$ cat src/rtl/div_pkg.sv
// div_pkg: shared FSM state type and sizing helpers for the iterative divider
package div_pkg;
  typedef enum logic [1:0] {IDLE, CALC, DONE} div_state_t;
  localparam int DEF_WIDTH = 4;
  function automatic int cnt_width(input int w);
    return $clog2(w) + 1;
  endfunction
endpackage

$ cat src/rtl/trial_subtractor.sv
// trial_subtractor: combinational a - b built from generate/propagate terms like the CLA adder
module trial_subtractor #(
  parameter int WIDTH = 5
) (
  input  logic [WIDTH-1:0] a,
  input  logic [WIDTH-1:0] b,
  output logic [WIDTH-1:0] diff,
  output logic             borrow
);
  logic [WIDTH-1:0] g, p;
  logic             c;
  assign g = a & ~b;
  assign p = a ^ ~b;
  // a + ~b + 1: carry walks up from a forced carry-in; a missing carry-out means a borrow
  always_comb begin
    c = 1'b1;
    diff = '0;
    for (int k = 0; k < WIDTH; k++) begin
      diff[k] = p[k] ^ c;
      c = g[k] | (p[k] & c);
    end
    borrow = ~c;
  end
endmodule

$ cat src/rtl/restoring_divider.sv
// restoring_divider: unsigned restoring divider, one quotient bit per clock behind start/done
module restoring_divider
  import div_pkg::*;
#(
  parameter int WIDTH = DEF_WIDTH
) (
  input  logic             clk,
  input  logic             rst_n,
  input  logic             start,
  input  logic [WIDTH-1:0] Dividend,
  input  logic [WIDTH-1:0] Divisor,
  output logic [WIDTH-1:0] Quotient,
  output logic [WIDTH-1:0] Remainder,
  output logic             busy,
  output logic             done,
  output logic             div_by_zero
);
  localparam int CW = cnt_width(WIDTH);
  div_state_t       state;
  logic [WIDTH-1:0] r, q, d, r_sh, r_nx, q_nx;
  logic [CW-1:0]    count;
  logic [WIDTH:0]   t;
  logic             borrow, neg;
  assign r_sh = {r[WIDTH-2:0], q[WIDTH-1]};
  trial_subtractor #(.WIDTH(WIDTH + 1)) u_sub (
    .a      ({1'b0, r_sh}),
    .b      ({1'b0, d}),
    .diff   (t),
    .borrow (borrow)
  );
  // with zero-extended operands the sign bit and the borrow agree; either marks a failed trial
  assign neg  = t[WIDTH] | borrow;
  assign r_nx = neg ? r_sh : t[WIDTH-1:0];
  assign q_nx = {q[WIDTH-2:0], ~neg};
  // control FSM with datapath registers; results only load on completion
  always_ff @(posedge clk or negedge rst_n) begin
    if (!rst_n) begin
      state       <= IDLE;
      r           <= '0;
      q           <= '0;
      d           <= '0;
      count       <= '0;
      Quotient    <= '0;
      Remainder   <= '0;
      busy        <= 1'b0;
      done        <= 1'b0;
      div_by_zero <= 1'b0;
    end else begin
      case (state)
        CALC: begin
          if (d == '0) begin
            Quotient    <= '1;
            Remainder   <= q;
            div_by_zero <= 1'b1;
            done        <= 1'b1;
            busy        <= 1'b0;
            state       <= DONE;
          end else begin
            r     <= r_nx;
            q     <= q_nx;
            count <= count + 1'b1;
            if (count == CW'(WIDTH - 1)) begin
              Quotient    <= q_nx;
              Remainder   <= r_nx;
              div_by_zero <= 1'b0;
              done        <= 1'b1;
              busy        <= 1'b0;
              state       <= DONE;
            end
          end
        end
        default: begin
          done <= 1'b0;
          if (start) begin
            d     <= Divisor;
            q     <= Dividend;
            r     <= '0;
            count <= '0;
            busy  <= 1'b1;
            state <= CALC;
          end else begin
            state <= IDLE;
          end
        end
      endcase
    end
  end
endmodule

$ cat config.mk
export PLATFORM = asap7
export DESIGN_NAME = restoring_divider
export DESIGN_NICKNAME = d
export VERILOG_FILES = /design/src/rtl/div_pkg.sv /design/src/rtl/trial_subtractor.sv /design/src/rtl/restoring_divider.sv
export SDC_FILE = /design/constraint.sdc
export NUM_CORES = 1
export LEC_CHECK = 0
export ABC_AREA = 1
export BUFFER_PORTS_ARGS = -buffer_cell BUFx2_ASAP7_75t_R
export CORE_AREA = 1.5 1.5 8 8.2
export CORNER = BC
export CTS_CLUSTER_DIAMETER = 5
export DETAILED_ROUTE_END_ITERATION = 8
export DIE_AREA = 0 0 9.5 9.7
export GPL_TIMING_DRIVEN = 1
export PLACE_DENSITY_LB_ADDON = 0.15
export SYNTH_ARGS = -nofsm -noshare
export SYNTH_HDL_FRONTEND = slang
export SYNTH_HIERARCHICAL = 1
export SYNTH_MINIMUM_KEEP_SIZE = 0
export SYNTH_SLANG_ARGS = --single-unit
$ cat constraint.sdc
# times in ps, capacitances in fF
create_clock -name clk -period 360 [get_ports clk]
set_input_delay 72 -clock clk [delete_from_list [all_inputs] [get_ports clk]]
set_output_delay 72 -clock clk [all_outputs]
set_load 2 [all_outputs]
==> impl_metrics.yaml <==
floorplanning:
  die-width_um: 9.50
  core_area_um2: 42.0
  rows: 24
  die_h_um: 9.70
  initial_utilization_pct: 55.5
  io_pins: 22
  die_area_um2: 92.2
sta:
  hold_viol: 0
  max_freq_mhz: 2990
  worst_pin_slew_ps: 108
  fin_tns_setup_ps: 0
  fin_crit_sh_pct: 92.9
  drv_slew: 0
  min_period_ps: 334
  rsz0062_at_grt: "no"
  fin_skew_ps: 4.22
  setup_viol: 0
  maxSlewHeadroom_pct: 66.2
  fin_ws_ps: 25.5
global_routing:
  grt_pass1_wl_um: 629
  grt_pass1_vias: 1395
  grt_max_degree: 27
  grt_overflow: 0
  grtUsageTotal_pct: 5.22
power:
  p_leak_nw: 12.1
  power_density_nw_per_um2: 28300
  ir_drop_mv: 5.45
clock_network:
  root_buffer: "BUFx2"
  cts_hold_buf: 0
  cts_setup_buffers: 0
  cts.clk_slew.worst_paths_ps: 33
  clock_sinks: 26
  cts_tree: "built"
  cts_resized: 0
  htreeDepth: 1
  clock_latency_ps: 38
  clockBufferDepth: 2
  numCtsBuffers: 3
hold_path:
  min_from: "div_by_zero"
  whs_path_depth: 1
  hp-class: "reg -> reg"
  min_to: "div_by_zero"
finish:
  drive_above_1_share_pct: 19.5
  area_delta_synth_final_pct: 17.8
  stdcell_count: 263
  fin_util_pct: 65.3
  nets: 231
  fillCellCount: 238
  diodes: 0
synthesis:
  yosys_warnings: 33
  synthesis.area_um2: 23.3
  ys_types: 25
  postSynthAreaPerCell_um2: 0.139
  ys_seq_area_share_pct: 42.3
  synth_cells: 167
  synth_seq_cells: 26
placed_design:
  dp_slack_ps: 30.1
  gp_congestion: 0.488
  place_inst: 259
  post-dp-hpwl_um: 316
  portBuffers: 21
drt:
  dr_wl_m4_um: 30
  drc: 0
  ant_nets: 0
  wl_m2_um: 150
  vias: 1453
  drtPass1Iterations: 2
  wl_um: 373
  routed_via_density: 5.52
  wl_m3_um: 186
  drtIter0Drc: 35
  wl_per_cell_um: 1.42
job:
  maxCapViolations: 0
worst_setup_path:
  reg2reg_slack_ps: 26
  crit_chain: "INVx1 > NOR2x1 > FAx1 > INVx1 > FAx1 > INVx1 > FAx1 > FAx1 > INVx1 > NOR2x1 > NAND2x1 > NAND2x1 > AOI21x1 > OAI21x1"
  crit_path_start: "q[3]"
  path_max_fanout: 6
  critical_path_class: "reg -> reg"
  critPathArrivalTime_ps: 359
  worstPathRequired_ps: 384
  worst_path_max_delay_cell: "FAx1"
  reg2reg_depth: 14
  cp_slowest_stage_delay_ps: 61
  r2r_start: "q[3]"
  r2r-end: "Remainder[1]"
  endpoint_kind: "register"
  start_kind: "register"
status:
  status: "complete, no violations"
[cells in the mapped netlist]
cell          n  area share, %
NAND2x1      19            7.1
OAI21x1      21             11
XOR2x1        1           0.75
NAND2x2       4            2.5
AND2x2        3            1.1
XNOR2x2       1           0.69
BUFx3         1           0.38
OAI22x1       3            1.9
TIELOx1       1           0.19
NOR2x1        8            3.0
INVx1        35            6.6
AO21x1        8            3.0
INVx4         1           0.38
DFFASRHQNx1  26             42
BUFx2         3           0.94
NAND3x1       4            2.8
OA21x2        3            1.3
INVx5         1           0.44
NOR3x1        5            3.4
AND3x1        4            1.5
NOR2x2        2            1.3
XOR2x2        1           0.69
TIEHIx1       1           0.19
AOI21x1       7            3.5
FAx1          4            3.5
[layout make-up]
cell class,instances,area (µm²),area share [%]
sequential,26,9.86,35.9
multi-input combinational,98,11.3,41.3
clock inverter,1,0.0729,0.266
inverter,37,1.72,6.27
clock buffer,3,0.219,0.797
timing repair buffer,22,1.62,5.90
tie,28,1.22,4.47
tap,48,1.40,5.10
[report_power, final]
| group | internal [mW] | total, mW | switching (mW) | leakage, nW |
|---|---|---|---|---|
| registers | 0.177 | 0.223 | 0.0459 | 2.96 |
| clock network | 0.0131 | 0.0465 | 0.0334 | 0.179 |
| logic | 0.180 | 0.506 | 0.325 | 8.99 |
| total | 0.371 | 0.776 | 0.405 | 12.1 |
[routing by layer]
metal	up-vias	global-route usage (%)	share of wire, %
M7	-	0	0
M6	0	0	0
M5	0	1.28	1.6
M4	10	1.83	8.0
M3	61	10.5	50
M2	809	11.8	40
M1	573	-	-
[layout by cell type, fill, tap and decap left out, drive strengths merged]
master,count
INV,38
DFFASRHQN,26
TIEHI,26
BUF,25
NAND2,23
OAI21,21
NOR2,10
AO21,8
AOI21,7
NOR3,5
AND3,4
NAND3,4
FA,4
OAI22,3
AND2,3
OA21,3
TIELO,2
XOR2,2
XNOR2,1
[how the worst max path moves through the flow]
| stage | slack [ps] | cells after the start | to |
|---|---|---|---|
| 4_1_cts | 25 | 14 | Remainder[1] |
| 3_3_place_gp | 36 | 14 | Remainder[1] |
| 2_1_floorplan | 58 | 15 | Remainder[0] |
| 5_1_grt | 8 | 14 | Remainder[1] |
| 6_report | 26 | 14 | Remainder[1] |
| 3_5_place_dp | 30 | 14 | Remainder[1] |
[stage by stage]
step	total power [mW]	cell area [µm²]	hold slack, ps
after global placement	0.726	27.1	37.7
final	0.776	27.4	38.1
after floorplan	0.670	24.4	36.3
after CTS	0.781	27.4	38.3
after detailed placement	0.736	27.1	38.2
after global routing	0.807	27.4	39.4
[sequential cells by signal, summed over array words and instances (netlist names)]
name / flops
state: 1
div_by_zero: 1
Quotient: 4
busy: 1
done: 1
q: 4
count: 3
d: 4
r: 3
Remainder: 4
[cells by family (layout without fill, tap and decap cells)]
logic type	after synthesis	after routing	synth area share, %
other	2	28	0.376
buffers and inverters	41	63	8.70
adder cells (fa/ha/maj)	4	4	3.51
AND/OR/NAND/NOR	49	49	22.7
XOR/XNOR	3	3	2.13
flip-flops	26	26	42.3
AO/OA/AOI/OAI	42	42	20.2
[critical path: cells and delay by family (launching register included)]
kind                     cells  cell delay, ps
adder cells (fa/ha/maj)      4             117
AND/OR/NAND/NOR              4              70
buffers and inverters        4              62
flip-flops                   1              50
AO/OA/AOI/OAI                2              20
Power figures use the tool's default switching activity.
